Note: the PDK is modified. The flow below ran on ASAP7 with modified .lib files, in which the cells' delays, pin capacitances and power were randomly rescaled. The results are therefore not those of the original ASAP7. The other PDK files (.lef, .gds, wire RC) are unchanged.

File: src/rtl/alu_io_pkg.sv
// alu_io_pkg: shared state encoding and opcode width for the ALU operand loader
package alu_io_pkg;
  localparam int OPCODE_W = 4;
  typedef enum logic [1:0] {
    LOAD_A  = 2'b00,
    LOAD_B  = 2'b01,
    LOAD_OP = 2'b10,
    READY   = 2'b11
  } state_t;
endpackage

File: src/rtl/button_debouncer.sv
// button_debouncer: synchronizes, debounces and edge-detects one raw pushbutton
module button_debouncer #(
  parameter int DEBOUNCE_CYCLES = 500000
) (
  input  logic clk,
  input  logic rst,
  input  logic raw_in,
  output logic press_pulse
);
  localparam int CW = $clog2(DEBOUNCE_CYCLES + 1);
  logic [1:0]    r_sync;
  logic [CW-1:0] r_cnt;
  logic          r_db;
  logic          r_db_d;
  logic          r_pulse;
  logic          w_diff;
  logic          w_done;
  assign w_diff = r_sync[1] ^ r_db;
  assign w_done = w_diff && (r_cnt == CW'(DEBOUNCE_CYCLES - 1));
  always_ff @(posedge clk) begin
    if (rst) begin
      r_sync  <= '0;
      r_cnt   <= '0;
      r_db    <= 1'b0;
      r_db_d  <= 1'b0;
      r_pulse <= 1'b0;
    end else begin
      r_sync  <= {r_sync[0], raw_in};
      r_cnt   <= (w_diff && !w_done) ? r_cnt + CW'(1) : '0;
      r_db    <= w_done ? ~r_db : r_db;
      r_db_d  <= r_db;
      r_pulse <= r_db & ~r_db_d;
    end
  end
  assign press_pulse = r_pulse;
endmodule

File: src/rtl/alu_operand_loader.sv
// alu_operand_loader: button-stepped capture of operands A, B and ALUControl for the ALU
module alu_operand_loader
  import alu_io_pkg::*;
#(
  parameter int N               = 3,
  parameter int DEBOUNCE_CYCLES = 500000
) (
  input  logic                clk,
  input  logic                rst,
  input  logic [N-1:0]        data_sw,
  input  logic [OPCODE_W-1:0] op_sw,
  input  logic                btn_next,
  input  logic                btn_clear,
  output logic [N-1:0]        A,
  output logic [N-1:0]        B,
  output logic [OPCODE_W-1:0] ALUControl,
  output logic                operands_valid,
  output logic [1:0]          step
);
  state_t              r_state, w_state_n;
  logic [N-1:0]        r_a, r_b, w_a_n, w_b_n;
  logic [OPCODE_W-1:0] r_op, w_op_n;
  logic                r_valid, w_valid_n;
  logic                w_next, w_clear;
  button_debouncer #(.DEBOUNCE_CYCLES(DEBOUNCE_CYCLES)) u_next (
    .clk(clk), .rst(rst), .raw_in(btn_next), .press_pulse(w_next)
  );
  button_debouncer #(.DEBOUNCE_CYCLES(DEBOUNCE_CYCLES)) u_clear (
    .clk(clk), .rst(rst), .raw_in(btn_clear), .press_pulse(w_clear)
  );
  // clear takes priority and swallows a coincident next pulse
  always_comb begin
    w_state_n = r_state;
    w_a_n     = r_a;
    w_b_n     = r_b;
    w_op_n    = r_op;
    w_valid_n = r_valid;
    if (w_clear) begin
      w_state_n = LOAD_A;
      w_a_n     = '0;
      w_b_n     = '0;
      w_op_n    = '0;
      w_valid_n = 1'b0;
    end else if (w_next) begin
      case (r_state)
        LOAD_A: begin
          w_a_n     = data_sw;
          w_state_n = LOAD_B;
        end
        LOAD_B: begin
          w_b_n     = data_sw;
          w_state_n = LOAD_OP;
        end
        LOAD_OP: begin
          w_op_n    = op_sw;
          w_valid_n = 1'b1;
          w_state_n = READY;
        end
        READY: begin
          w_valid_n = 1'b0;
          w_state_n = LOAD_A;
        end
      endcase
    end
  end
  always_ff @(posedge clk) begin
    if (rst) begin
      r_state <= LOAD_A;
      r_a     <= '0;
      r_b     <= '0;
      r_op    <= '0;
      r_valid <= 1'b0;
    end else begin
      r_state <= w_state_n;
      r_a     <= w_a_n;
      r_b     <= w_b_n;
      r_op    <= w_op_n;
      r_valid <= w_valid_n;
    end
  end
  assign A              = r_a;
  assign B              = r_b;
  assign ALUControl     = r_op;
  assign operands_valid = r_valid;
  assign step           = r_state;
endmodule
File: config.mk
export PLATFORM = asap7
export DESIGN_NAME = alu_operand_loader
export DESIGN_NICKNAME = d
export VERILOG_FILES = /design/src/rtl/alu_io_pkg.sv /design/src/rtl/button_debouncer.sv /design/src/rtl/alu_operand_loader.sv
export SDC_FILE = /design/constraint.sdc
export NUM_CORES = 1
export LEC_CHECK = 0
export ABC_AREA = 1
export BUFFER_PORTS_ARGS = -buffer_cell BUFx2_ASAP7_75t_R
export CAP_MARGIN = 15
export CORE_AREA = 3 3 12.1 12.3
export CORNER = TC
export DETAILED_ROUTE_END_ITERATION = 7
export DIE_AREA = 0 0 15.1 15.3
export PLACE_DENSITY = 0.91
export SYNTH_ARGS = -nofsm -noshare
export SYNTH_HDL_FRONTEND = slang
export SYNTH_SLANG_ARGS = --single-unit
export TC_NLDM_LIB_FILES = /design/modified/asap7sc7p5t_AO_RVT_TT_nldm_211120.lib /design/modified/asap7sc7p5t_INVBUF_RVT_TT_nldm_220122.lib /design/modified/asap7sc7p5t_OA_RVT_TT_nldm_211120.lib /design/modified/asap7sc7p5t_SIMPLE_RVT_TT_nldm_211120.lib /design/modified/asap7sc7p5t_SEQ_RVT_TT_nldm_220123.lib
File: constraint.sdc
# times in ps, capacitances in fF
create_clock -name clk -period 447 [get_ports clk]
set_clock_uncertainty 10 [all_clocks]
set_input_delay 111.75 -clock clk [delete_from_list [all_inputs] [get_ports clk]]
set_output_delay 111.75 -clock clk [all_outputs]
set_load 1 [all_outputs]
File: asap7_excerpts/config.mk
# Excerpt of asap7/config.mk
# A value set with ?= is a default, which the design's own settings replace.
export DONT_USE_CELLS          = *x1p*_ASAP7* *xp*_ASAP7*
export DONT_USE_CELLS          += SDF* ICG*
export IO_PLACER_H             ?= M4
export IO_PLACER_V             ?= M5
export PLACE_DENSITY ?= 0.60
export MIN_ROUTING_LAYER       ?= M2
export MIN_CLK_ROUTING_LAYER   ?= M4
export MAX_ROUTING_LAYER       ?= M7
File: asap7_excerpts/tech.lef
# Excerpt of asap7/lef/asap7_tech_1x_201209.lef
LAYER M1
  TYPE ROUTING ;
  DIRECTION VERTICAL ;
  PITCH 0.036 ;
  WIDTH 0.018 ;
END M1
LAYER M2
  TYPE ROUTING ;
  DIRECTION HORIZONTAL ;
  WIDTH 0.018 ;
  PITCH 0.045 0.036 ;
END M2
LAYER M3
  TYPE ROUTING ;
  DIRECTION VERTICAL ;
  PITCH 0.036 ;
  WIDTH 0.018 ;
END M3
LAYER M4
  TYPE ROUTING ;
  DIRECTION HORIZONTAL ;
  PITCH 0.048 ;
  WIDTH 0.024 ;
END M4
LAYER M5
  TYPE ROUTING ;
  DIRECTION VERTICAL ;
  PITCH 0.048 ;
  WIDTH 0.024 ;
END M5
LAYER M6
  TYPE ROUTING ;
  DIRECTION HORIZONTAL ;
  PITCH 0.064 ;
  WIDTH 0.032 ;
END M6
LAYER M7
  TYPE ROUTING ;
  DIRECTION VERTICAL ;
  PITCH 0.064 ;
  WIDTH 0.032 ;
  TYPE ROUTING ;
  DIRECTION VERTICAL ;
END M7
# Excerpt of asap7/lef/asap7sc7p5t_28_R_1x_220121a.lef
SITE asap7sc7p5t
  CLASS CORE ;
  SIZE 0.054 BY 0.270 ;
END asap7sc7p5t
File: asap7_excerpts/setRC.tcl
# Excerpt of asap7/setRC.tcl
# Resistance in kohm and capacitance in fF, per um of wire. Final timing uses extracted values instead.
set_layer_rc -layer M2 -resistance 4.62311E-02 -capacitance 1.84542E-01
set_layer_rc -layer M3 -resistance 3.63251E-02 -capacitance 1.53955E-01
set_layer_rc -layer M4 -resistance 2.03083E-02 -capacitance 1.89434E-01
set_layer_rc -layer M5 -resistance 1.93005E-02 -capacitance 1.71593E-01
set_layer_rc -layer M6 -resistance 1.18619E-02 -capacitance 1.76146E-01
set_layer_rc -layer M7 -resistance 1.25311E-02 -capacitance 1.47030E-01
set_wire_rc -signal -resistance 3.23151E-02 -capacitance 1.73323E-01
set_wire_rc -clock -resistance 5.13971E-02 -capacitance 1.44549E-01
File: asap7_excerpts/modified/cells.lib
/* modified .lib: these are not the original PDK's values */
/* An excerpt, not the whole library; the values are the modified ones that the flow read. It holds,
   for a selection of cell families, the type with the most total area after synthesis of the first
   run. It also covers part of the worst setup path after layout of the first run. Delay tables are
   given for some arcs of that path, cut to the rows and columns near its slews and loads. Further
   tables are examples, with their first few index points only. All files have the units and
   conditions of the first. Other cells, attributes and tables are omitted. */
/* /design/modified/asap7sc7p5t_AO_RVT_TT_nldm_211120.lib (modified) */
library (asap7sc7p5t_AO_RVT_TT_nldm_211120) {
  delay_model : table_lookup;
  capacitive_load_unit (1,ff);
  leakage_power_unit : "1pW";
  time_unit : "1ps";
  voltage_unit : "1V";
  nom_voltage : 0.7;
  lu_table_template (delay_template_7x7_x1) {
    variable_1 : input_net_transition;
    variable_2 : total_output_net_capacitance;
  }
  power_lut_template (power_template_7x7_x1) {
    variable_1 : input_transition_time;
    variable_2 : total_output_net_capacitance;
  }
  cell (AOI21x1_ASAP7_75t_R) {
    area : 0.11664;
    leakage_power () {
      value : 139.655;
    }
    pin (Y) {
      direction : output;
      function : "(!A1 * !B) + (!A2 * !B)";
      max_capacitance : 23.04;
      timing () {
        related_pin : "A1";
        timing_sense : negative_unate;
        timing_type : combinational;
        cell_rise (delay_template_7x7_x1) {
          index_1 ("5, 10");
          index_2 ("0.36, 0.72, 1.44");
          values ( \
            "9.04639, 10.7382, 13.9889", \
            "10.4272, 12.103, 15.3732" \
          );
        }
      }
      internal_power () {
        related_pin : "B";
        when : "(!A1 * !A2)";
        rise_power (power_template_7x7_x1) {
          index_1 ("5, 10");
          index_2 ("0.36, 0.72");
          values ( \
            "0.218145, 0.221539", \
            "0.213204, 0.217426" \
          );
        }
      }
    }
    pin (A1) {
      direction : input;
      capacitance : 0.85664;
    }
    pin (A2) {
      direction : input;
      capacitance : 0.741733;
    }
    pin (B) {
      direction : input;
      capacitance : 0.873465;
    }
  }
}
/* /design/modified/asap7sc7p5t_INVBUF_RVT_TT_nldm_220122.lib (modified) */
library (asap7sc7p5t_INVBUF_RVT_TT_nldm_211120) {
  lu_table_template (delay_template_7x7_x1) {
    variable_1 : input_net_transition;
    variable_2 : total_output_net_capacitance;
  }
  cell (BUFx2_ASAP7_75t_R) {
    area : 0.0729;
    pin (Y) {
      direction : output;
      function : "A";
      max_capacitance : 92.16;
      timing () {
        related_pin : "A";
        timing_sense : positive_unate;
        timing_type : combinational;
        cell_rise (delay_template_7x7_x1) {
          index_1 ("40, 80");
          index_2 ("1.44, 2.88, 5.76");
          values ( \
            "39.5096, 44.3872, 53.0857", \
            "50.015, 55.0378, 63.7995" \
          );
        }
      }
    }
    pin (A) {
      direction : input;
      capacitance : 0.475508;
    }
  }
  cell (BUFx6f_ASAP7_75t_R) {
    area : 0.1458;
    leakage_power () {
      value : 667.113;
    }
    pin (Y) {
      direction : output;
      function : "A";
      max_capacitance : 184.32;
    }
    pin (A) {
      direction : input;
      capacitance : 1.07055;
    }
  }
  cell (INVx1_ASAP7_75t_R) {
    area : 0.04374;
    leakage_power () {
      value : 67.018;
    }
    pin (Y) {
      direction : output;
      function : "!A";
      max_capacitance : 46.08;
      timing () {
        related_pin : "A";
        timing_sense : negative_unate;
        timing_type : combinational;
        cell_rise (delay_template_7x7_x1) {
          index_1 ("40, 80");
          index_2 ("1.44, 2.88");
          values ( \
            "31.8758, 43.4836", \
            "43.3099, 59.6607" \
          );
        }
      }
    }
    pin (A) {
      direction : input;
      capacitance : 0.626127;
    }
  }
}
/* /design/modified/asap7sc7p5t_OA_RVT_TT_nldm_211120.lib (modified) */
library (asap7sc7p5t_OA_RVT_TT_nldm_211120) {
  lu_table_template (delay_template_7x7_x1) {
    variable_1 : input_net_transition;
    variable_2 : total_output_net_capacitance;
  }
  cell (OA21x2_ASAP7_75t_R) {
    area : 0.10206;
    leakage_power () {
      value : 238.281;
    }
    pin (Y) {
      direction : output;
      function : "(A1 * B) + (A2 * B)";
      max_capacitance : 92.16;
      timing () {
        related_pin : "A1";
        timing_sense : positive_unate;
        timing_type : combinational;
        cell_rise (delay_template_7x7_x1) {
          index_1 ("5, 10, 20");
          index_2 ("1.44, 2.88");
          values ( \
            "32.1834, 37.8104", \
            "34.5039, 40.1272", \
            "39.5548, 45.0926" \
          );
        }
      }
    }
    pin (A1) {
      direction : input;
      capacitance : 0.604606;
    }
    pin (A2) {
      direction : input;
      capacitance : 0.637531;
    }
    pin (B) {
      direction : input;
      capacitance : 0.624193;
    }
  }
}
/* /design/modified/asap7sc7p5t_SIMPLE_RVT_TT_nldm_211120.lib (modified) */
library (asap7sc7p5t_SIMPLE_RVT_TT_nldm_211120) {
  lu_table_template (delay_template_7x7_x1) {
    variable_1 : input_net_transition;
    variable_2 : total_output_net_capacitance;
  }
  power_lut_template (power_template_7x7_x1) {
    variable_1 : input_transition_time;
    variable_2 : total_output_net_capacitance;
  }
  cell (AND2x2_ASAP7_75t_R) {
    area : 0.08748;
    leakage_power () {
      value : 257.632;
    }
    pin (Y) {
      direction : output;
      function : "(A * B)";
      max_capacitance : 92.16;
      timing () {
        related_pin : "A";
        timing_sense : positive_unate;
        timing_type : combinational;
        cell_rise (delay_template_7x7_x1) {
          index_1 ("5, 10, 20");
          index_2 ("1.44, 2.88, 5.76");
          values ( \
            "19.6216, 23.2398, 29.5261", \
            "20.8447, 24.452, 30.7625", \
            "23.1758, 26.7769, 33.0713" \
          );
        }
      }
      internal_power () {
        related_pin : "B";
        rise_power (power_template_7x7_x1) {
          index_1 ("5, 10, 20");
          index_2 ("1.44, 2.88, 5.76");
          values ( \
            "0.14358, 0.15008, 0.156736", \
            "0.140806, 0.147235, 0.154044", \
            "0.135811, 0.139542, 0.145479" \
          );
        }
      }
    }
    pin (A) {
      direction : input;
      capacitance : 0.41566;
    }
    pin (B) {
      direction : input;
      capacitance : 0.452637;
    }
  }
  cell (NAND3x1_ASAP7_75t_R) {
    area : 0.16038;
    leakage_power () {
      value : 148.572;
    }
    pin (Y) {
      direction : output;
      function : "(!A) + (!B) + (!C)";
      max_capacitance : 46.08;
      timing () {
        related_pin : "A";
        timing_sense : negative_unate;
        timing_type : combinational;
        cell_rise (delay_template_7x7_x1) {
          index_1 ("5, 10, 20");
          index_2 ("0.72, 1.44, 2.88");
          values ( \
            "10.5944, 14.0741, 20.5631", \
            "12.3805, 15.8801, 22.3867", \
            "16.0375, 19.6655, 26.0768" \
          );
        }
      }
    }
    pin (A) {
      direction : input;
      capacitance : 1.24184;
    }
    pin (B) {
      direction : input;
      capacitance : 1.20992;
    }
    pin (C) {
      direction : input;
      capacitance : 1.15968;
    }
  }
  cell (NOR2x1_ASAP7_75t_R) {
    area : 0.08748;
    leakage_power () {
      value : 103.399;
    }
    pin (Y) {
      direction : output;
      function : "(!A * !B)";
      max_capacitance : 46.08;
      timing () {
        related_pin : "A";
        timing_sense : negative_unate;
        timing_type : combinational;
        cell_rise (delay_template_7x7_x1) {
          index_1 ("5, 10");
          index_2 ("0.72, 1.44, 2.88");
          values ( \
            "13.9592, 18.179, 26.4922", \
            "16.2207, 20.4739, 28.8302" \
          );
        }
      }
    }
    pin (A) {
      direction : input;
      capacitance : 1.0314;
    }
    pin (B) {
      direction : input;
      capacitance : 1.0477;
    }
  }
  cell (OR4x1_ASAP7_75t_R) {
    area : 0.10206;
    leakage_power () {
      value : 143.9;
    }
    pin (Y) {
      direction : output;
      function : "(A) + (B) + (C) + (D)";
      max_capacitance : 46.08;
      timing () {
        related_pin : "A";
        timing_sense : positive_unate;
        timing_type : combinational;
        cell_rise (delay_template_7x7_x1) {
          index_1 ("5, 10, 20");
          index_2 ("0.72, 1.44, 2.88");
          values ( \
            "14.3063, 17.5559, 23.7283", \
            "16.1029, 19.3372, 25.5153", \
            "19.1927, 22.4289, 28.615" \
          );
        }
      }
    }
    pin (A) {
      direction : input;
      capacitance : 0.453093;
    }
    pin (B) {
      direction : input;
      capacitance : 0.41941;
    }
    pin (C) {
      direction : input;
      capacitance : 0.416311;
    }
    pin (D) {
      direction : input;
      capacitance : 0.431096;
    }
  }
  cell (XOR2x2_ASAP7_75t_R) {
    area : 0.16038;
    leakage_power () {
      value : 244.081;
    }
    pin (Y) {
      direction : output;
      function : "(A * !B) + (!A * B)";
      max_capacitance : 92.16;
      timing () {
        related_pin : "A";
        timing_sense : positive_unate;
        timing_type : combinational;
        when : "!B";
        cell_rise (delay_template_7x7_x1) {
          index_1 ("5, 10");
          index_2 ("1.44, 2.88");
          values ( \
            "34.268, 40.0797", \
            "36.0626, 41.8703" \
          );
        }
      }
    }
    pin (A) {
      direction : input;
      capacitance : 0.90242;
    }
    pin (B) {
      direction : input;
      capacitance : 0.95259;
    }
  }
}
/* /design/modified/asap7sc7p5t_SEQ_RVT_TT_nldm_220123.lib (modified) */
library (asap7sc7p5t_SEQ_RVT_TT_nldm_220123) {
  lu_table_template (delay_template_7x7) {
    variable_1 : input_net_transition;
    variable_2 : total_output_net_capacitance;
  }
  power_lut_template (passive_power_template_7x1) {
    variable_1 : input_transition_time;
  }
  cell (DFFHQNx1_ASAP7_75t_R) {
    area : 0.2916;
    leakage_power () {
      value : 397.445;
    }
    pin (QN) {
      direction : output;
      function : "IQN";
      max_capacitance : 46.08;
      timing () {
        related_pin : "CLK";
        timing_sense : non_unate;
        timing_type : rising_edge;
        cell_fall (delay_template_7x7) {
          index_1 ("40, 80, 160");
          index_2 ("2.88, 5.76");
          values ( \
            "119.681, 141.064", \
            "132.996, 154.392", \
            "150.936, 172.334" \
          );
        }
      }
    }
    pin (CLK) {
      direction : input;
      capacitance : 0.427262;
      internal_power () {
        when : "(!D * !QN)";
        fall_power (passive_power_template_7x1) {
          index_1 ("5, 10");
          values ( \
            "0.671389, 0.667374" \
          );
        }
      }
    }
    pin (D) {
      direction : input;
      capacitance : 0.50294;
    }
    ff (IQN,IQNN) {
      clocked_on : "CLK";
      next_state : "!D";
    }
  }
}
Results with the modified .lib:
The excerpt's cells in the synthesized netlist of the first run:

Cells by type
* DFFHQNx1: count 61, total area 17.788 µm²
* AOI21x1: count 43, total area 5.016 µm²
* AND2x2: count 51, total area 4.461 µm²
* NOR2x1: count 39, total area 3.412 µm²
* NAND3x1: count 14, total area 2.245 µm²
* INVx1: count 43, total area 1.881 µm²
* XOR2x2: count 11, total area 1.764 µm²
* BUFx6f: count 5, total area 0.729 µm²
* OA21x2: count 6, total area 0.612 µm²
* BUFx2: count 5, total area 0.364 µm²
* OR4x1: count 2, total area 0.204 µm²
* other types (14): count 93, total area 9.885 µm²
* all cells: count 373, total area 48.362 µm²

Worst setup path after layout of the first run, arc by arc:

Loads are pin plus wire capacitance. Wire resistance can move a delay away from a plain table lookup.

* path kind: reg-to-output
* launch clock arrival: 91.6 ps

Arc by arc
* DFFHQNx1: timing arc CLK -> QN, transitions rise -> fall, input wire delay 0.0 ps, input slew 48.1 ps, fanout 5, output load 3.29 fF, cell delay 125.2 ps, arrival at the output 216.9 ps
* INVx1: timing arc A -> Y, transitions fall -> rise, input wire delay 0.3 ps, input slew 65.8 ps, fanout 3, output load 1.93 fF, cell delay 44.2 ps, arrival at the output 261.4 ps
* BUFx2: timing arc A -> Y, transitions rise -> rise, input wire delay 0.1 ps, input slew 52.2 ps, fanout 1, output load 1.59 fF, cell delay 43.2 ps, arrival at the output 304.7 ps

* arrival time: 304.9 ps
* data required time: 325.2 ps
* path slack: 20.3 ps

Results with the modified .lib:
==> results.md, run 1 <==
- Peak Freq: 2340 MHz
- Total power draw: 301 uW
- Reg2Reg Setup Slack: 53 ps
- WS Path Type: flop to primary output
- Top delay family on crit path: flip-flops
- Internal power: 235 uW
- Total of max-cap violations: 0
- Crit path DAT: 305 ps
- Async S/R FF share, synth: 0%
- Sw frac: 21.8%
- Mean post-synth cell area: 0.130 um^2
- Clock share of power: 35.0%
- Complex-gate fraction of the synthesized area: 18.3%
- Buf/Inv on CP: 2
- Hold crit path type: input pin to flop
- IO Pins: 24
- Number of H-tree levels: 3
- Sequential cell fraction of total power: 62.6%
- Slowest-stage cell, CP: DFFHQNx1
- Final period util: 95.5%
- DP Area: 50.6 um^2
- Initial DRC Count: 68
- Main combinational cell family by area after synthesis: simple AND/OR/NAND/NOR gates
- Global route overflow: 0
- Synth top area cells: DFFHQNx1 (37%), AOI21x1 (10%), AND2x2 (9.2%)
- Register area share after synthesis: 36.8%
- Dominant synthesized flop cell: DFFHQNx1
- Synthesized cell area: 48.4 um^2
- Total track usage: 3.77%
- Proportion of layout cells with a drive suffix above 1: 34.8%
- DP Wirelength: 552 um
- Hold Vio Cnt, Final: 0
- Count of different cell masters after synthesis: 25
- CTS resizes: 0
- Drt pass-1 iters: 2
- Fin area: 52.2 um^2
- XOR/XNOR Fraction of Synth Area: 5.31%
- CTS tree: built
- Yosys reg bits: 61
- CP Data Required Time: 325 ps
- Synthesized netlist cell count: 373
- Vias: 2749
- DRC: 0
- Final hold slack: 11.7 ps
- Vias in the first global route: 2742
- Input/output buffers: 23
- Sw Pwr: 65.6 uW
- Pwr/cell area: 5760 mW/mm^2
- Maximum vdd drop: 1.56 mV
- Area added between synthesis and finish: 7.96%
- M2 Wirelength: 305 um
- Crit end category: primary output
- Die area: 231 um^2
- Top post-synthesis cells by count: DFFHQNx1 (61), AND2x2 (51), AOI21x1 (43), INVx1 (43), NOR2x1 (39)
- Syn nets: 384
- Worst slew pin tran: 125 ps
- DRT antenna net count: 0
- Worst-case clock buffer depth: 2
- Vias/cell: 5.90
- Die Wd: 15.1 um
- Clk Latency, worst-skew pair: 92 ps
- Shortest period the worst path allows: 427 ps
- Placer Congestion: 0.523
- CTS clock-pin slew for the worst setup and hold paths: 48 ps
- TritonCTS Buffers: 9
- Largest stage delay on the critical path: 125 ps
- Antenna cells: 0
- Final TNS setup: 0 ps
- Syn. warnings: 1
- Root Buffer: BUFx2
- Yosys top cell by area: DFFHQNx1
- Largest net degree at the start of global routing: 14
- Wire per inst: 1.48 um
- Static leakage: 0.0715 uW
- Combinational power share: 2.4%
- Setup violators final: 0
- Core area: 80.8 um^2
- M4 Routed Length: 54 um
- WL M3: 310 um
- Setup Buffers After CTS: 0
- Die Y: 15.3 um
- Initial Util: 59.8%
- Simple-gate area share of the yosys netlist: 31.5%
- Most numerous cell in the Yosys netlist: DFFHQNx1
- Adder-cell area share of the yosys netlist: 0%
- Yosys top cell area share: 36.8%
- Crit-path cells: INVx1 > BUFx2
- Max Fanout on Critical Path: 5
- Sink Count: 61
- First-pass GRT wire length: 1.18 mm
- Hold Buf Count CTS: 0
- Final wirelength: 688 um
- Row Count: 33
- Critical path launch point type: flop
- Headroom to the max-slew limit: 61.0%
- Unrepaired setup endpoints after global routing: false
- Status: finished clean
- Nets@finish: 406
- Slew Viols, Final: 0
[kinds of logic after synthesis]
family	after synthesis
XOR/XNOR	16
AND/OR/NAND/NOR	155
flip-flops	61
buffers and inverters	65
AO/OA/AOI/OAI	76
[power groups by stage]
stage / sequential [uW] / clock [uW] / combinational [uW]
after floorplan: 197 / 0 / 6.27
after global placement: 197 / 0 / 7.30
after detailed placement: 197 / 0 / 7.41
after CTS: 188 / 107 / 7.43
after global routing: 188 / 112 / 7.84
final: 188 / 105 / 7.34
[routing by layer]
metal / vias up / GRT usage, % / share of wire, %
M1: 1219 / - / -
M2: 1423 / 8.62 / 44
M3: 86 / 7.19 / 45
M4: 21 / 1.22 / 7.8
M5: 0 / 1.26 / 2.8
M6: 0 / 0 / 0
M7: - / 0 / 0
[registers in the layout (all words and copies together) (netlist names)]
name                 count
step                     2
u_next.r_db_d            1
ALUControl               4
u_clear.r_db             1
B                        3
operands_valid           1
u_next.r_db              1
u_clear.r_cnt           19
u_next.press_pulse       1
u_clear.press_pulse      1
u_clear.r_db_d           1
A                        3
u_next.r_sync            2
u_clear.r_sync           2
u_next.r_cnt            19
[worst paths after layout]
| check | from | cells after the start | endpoint |
|---|---|---|---|
| worst max-delay path | step[0] | 2 | step[0] |
| worst min-delay path | btn_clear | 2 | u_clear.r_sync[0] |
| worst max register to register | u_next.r_cnt[0] | 6 | u_next.r_cnt[3] |
| worst min register to register | u_next.r_db_d | 1 | u_next.press_pulse |
[layout by cell type, fill, tap and decap left out, drive strengths merged, types with 5 or more instances in the layout]
master  Yosys  final
AO31        5      5
OA21        6      6
NAND2      18     18
DFFHQN     61     61
NAND3      14     14
AO21       18     18
AOI21      43     43
INV        49     55
AND3       18     18
AND2       61     61
XOR2       11     11
XNOR2       5      5
BUF        16     37
NOR2       40     40
[through the flow]
step	std cells	utilization [%]	setup WS, ps
floorplan	373	-	90.3
finish	466	64.6	20.3
global placement	450	62.6	62.5
global route	466	64.6	2.66
detailed placement	450	62.6	56.3
CTS	466	64.6	17.7
[layout make-up]
class                      instances  area [um^2]
clock buffer                      10         1.09
clock inverter                     6        0.481
fill                             384         28.6
inverter                          49         2.25
multi-input combinational        247         26.7
sequential                        61         17.8
tap                               66         1.92
timing repair buffer              27         2.03
Power figures use the tool's default switching activity.
==> run 2, diff against run 1 <==
--- a/config.mk
+++ b/config.mk
@@ -12,7 +12,7 @@
 export CORNER = TC
 export DETAILED_ROUTE_END_ITERATION = 7
 export DIE_AREA = 0 0 15.1 15.3
-export PLACE_DENSITY = 0.91
+export PLACE_DENSITY = 0.8
 export SYNTH_ARGS = -nofsm -noshare
 export SYNTH_HDL_FRONTEND = slang
 export SYNTH_SLANG_ARGS = --single-unit
Results with the modified .lib:
==> results.md, run 2 (synthesis results as in run 1) <==
- Status: finished clean
- CTS clock-pin slew for the worst setup and hold paths: 46 ps (-2 ps)
- Largest net degree at the start of global routing: 14 (unchanged)
- Clk Latency, worst-skew pair: 91 ps (-2 ps)
- Global route overflow: 0 (unchanged)
- Core area: 80.8 um^2 (unchanged)
- Vias in the first global route: 2669 (-2.7%)
- Die Y: 15.3 um (unchanged)
- Antenna cells: 0 (unchanged)
- Sink Count: 61 (unchanged)
- Top Layer Used: M5
- Input/output buffers: 23 (unchanged)
- Headroom to the max-slew limit: 61.2% (+0.17 points)
- Setup Buffers After CTS: 0 (unchanged)
- Peak Freq: 2370 MHz (+0.95%)
- Pwr/cell area: 5960 mW/mm^2 (+3.6%)
- DRC: 0 (unchanged)
- Max Fanout on Critical Path: 5 (unchanged)
- Area added between synthesis and finish: 8.65%
- Hold Vio Cnt, Final: 0 (unchanged)
- Number of H-tree levels: 3 (unchanged)
- IO Pins: 24 (unchanged)
- Hold Buf Count CTS: 0 (unchanged)
- WL M3: 281 um (-9.4%)
- Unrepaired setup endpoints after global routing: false
- Worst-case clock buffer depth: 2 (unchanged)
- DP Wirelength: 536 um (-2.8%)
- Crit path DAT: 301 ps (-4 ps)
- Row Count: 33 (unchanged)
- Drt pass-1 iters: 3 (+1)
- Worst slew pin tran: 124 ps (-0.557 ps)
- DRT antenna net count: 0 (unchanged)
- Hold crit path type: input pin to flop
- Initial DRC Count: 58 (-15%)
- CTS tree: built
- Critical path launch point type: flop
- CTS resizes: 0 (unchanged)
- Die Wd: 15.1 um (unchanged)
- Most frequent cells in the layout: DFFHQNx1 (61), AND2x2 (51), INVx1 (43), AOI21x1 (43), NOR2x1 (39)
- First-pass GRT wire length: 1.15 mm (-2.0%)
- Maximum vdd drop: 2.01 mV (+29%)
- Placer Congestion: 0.534 (+2.0%)
- M4 Routed Length: 44 um (-19%)
- Slowest-stage cell, CP: DFFHQNx1
- Shortest period the worst path allows: 423 ps (-4.01 ps)
- Final hold slack: 14.7 ps (+3.08 ps)
- Slew Viols, Final: 0 (unchanged)
- Setup violators final: 0 (unchanged)
- Area of the multi-input gates: 26.7 um^2 (unchanged)
- TritonCTS Buffers: 9 (unchanged)
- Proportion of layout cells with a drive suffix above 1: 34.8% (unchanged)
- M2 Wirelength: 335 um (+9.8%)
- Vias: 2788 (+1.4%)
- Vias/cell: 5.98 (+1.4%)
- Final wirelength: 672 um (-2.3%)
- Final period util: 94.6% (-0.90 points)
- Total of max-cap violations: 0 (unchanged)
- Total track usage: 3.72% (-0.047 points)
- Sequential Area: 17.8 um^2 (unchanged)
- Initial Util: 59.8% (unchanged)
- Nets@finish: 406 (unchanged)
- Die area: 231 um^2 (unchanged)
- Final TNS setup: 0 ps (unchanged)
- Root Buffer: BUFx2
- Crit end category: primary output
- Largest stage delay on the critical path: 125 ps (about the same)
- Most common cell after layout, fill and taps aside: DFFHQNx1
- Crit-path cells: INVx1 > BUFx2
- Total power draw: 313 uW (+4.3%)
- WS Path Type: flop to primary output
- Wire per inst: 1.44 um (-2.3%)
- Static leakage: 0.0725 uW (+1.4%)
- CP Data Required Time: 325 ps (about the same)
- Fill count: 421 (+9.6%)
[run 2: changes by cell type in the layout (fill, tap and decap cells not counted)]
cell,delta
BUFx4f,+1
INVx2,+2
INVx3,-2
INVx5,-1
INVx4,-1
BUFx24,+1
[run 2: report_power, final]
group	total, uW	switching, uW	internal [uW]
sequential	188	0.503	188
clock	118	57.6	60.3
combinational	7.41	4.18	3.18
total	313	62.3	251
[run 2: worst max-delay path: cells and delay by family (launching register included)]
kind | cells | cell delay (ps)
flops | 1 | 125
buf+inv | 2 | 85
[run 2: path summary, 6_finish.rpt]
kind              startpoint                  end  slack [ps]  cells after the start
max                  step[0]              step[0]          24                      2
max reg2reg  u_next.r_cnt[0]      u_next.r_cnt[7]          51                      6
min                 btn_next     u_next.r_sync[0]          15                      2
min reg2reg   u_clear.r_db_d  u_clear.press_pulse          59                      1
[run 2: layout make-up]
class | instances | share of cell area, %
timing repair buffer | 27 | 3.86
clock buffer | 12 | 3.14
clock inverter | 4 | 0.499
sequential | 61 | 33.9
tap | 66 | 3.66
multi-input combinational | 247 | 50.7
inverter | 49 | 4.27
[run 2: metrics by stage]
stage | std cells | setup WS (ps) | utilization [%] | area [um^2]
floorplan | 373 | 90.3 | - | 48.4
global placement | 450 | 61.4 | 62.6 | 50.6
detailed placement | 450 | 56.4 | 62.6 | 50.6
CTS | 466 | 22.0 | 65.0 | 52.5
global route | 466 | 7.61 | 65.0 | 52.5
finish | 466 | 24.3 | 65.0 | 52.5
[run 2: layer usage]
layer | vias to the layer above | global-route usage [%]
M7 | - | 0
M6 | 0 | 0
M5 | 0 | 1.05
M4 | 17 | 1.20
M3 | 84 | 6.42
M2 | 1468 | 9.45
M1 | 1219 | -
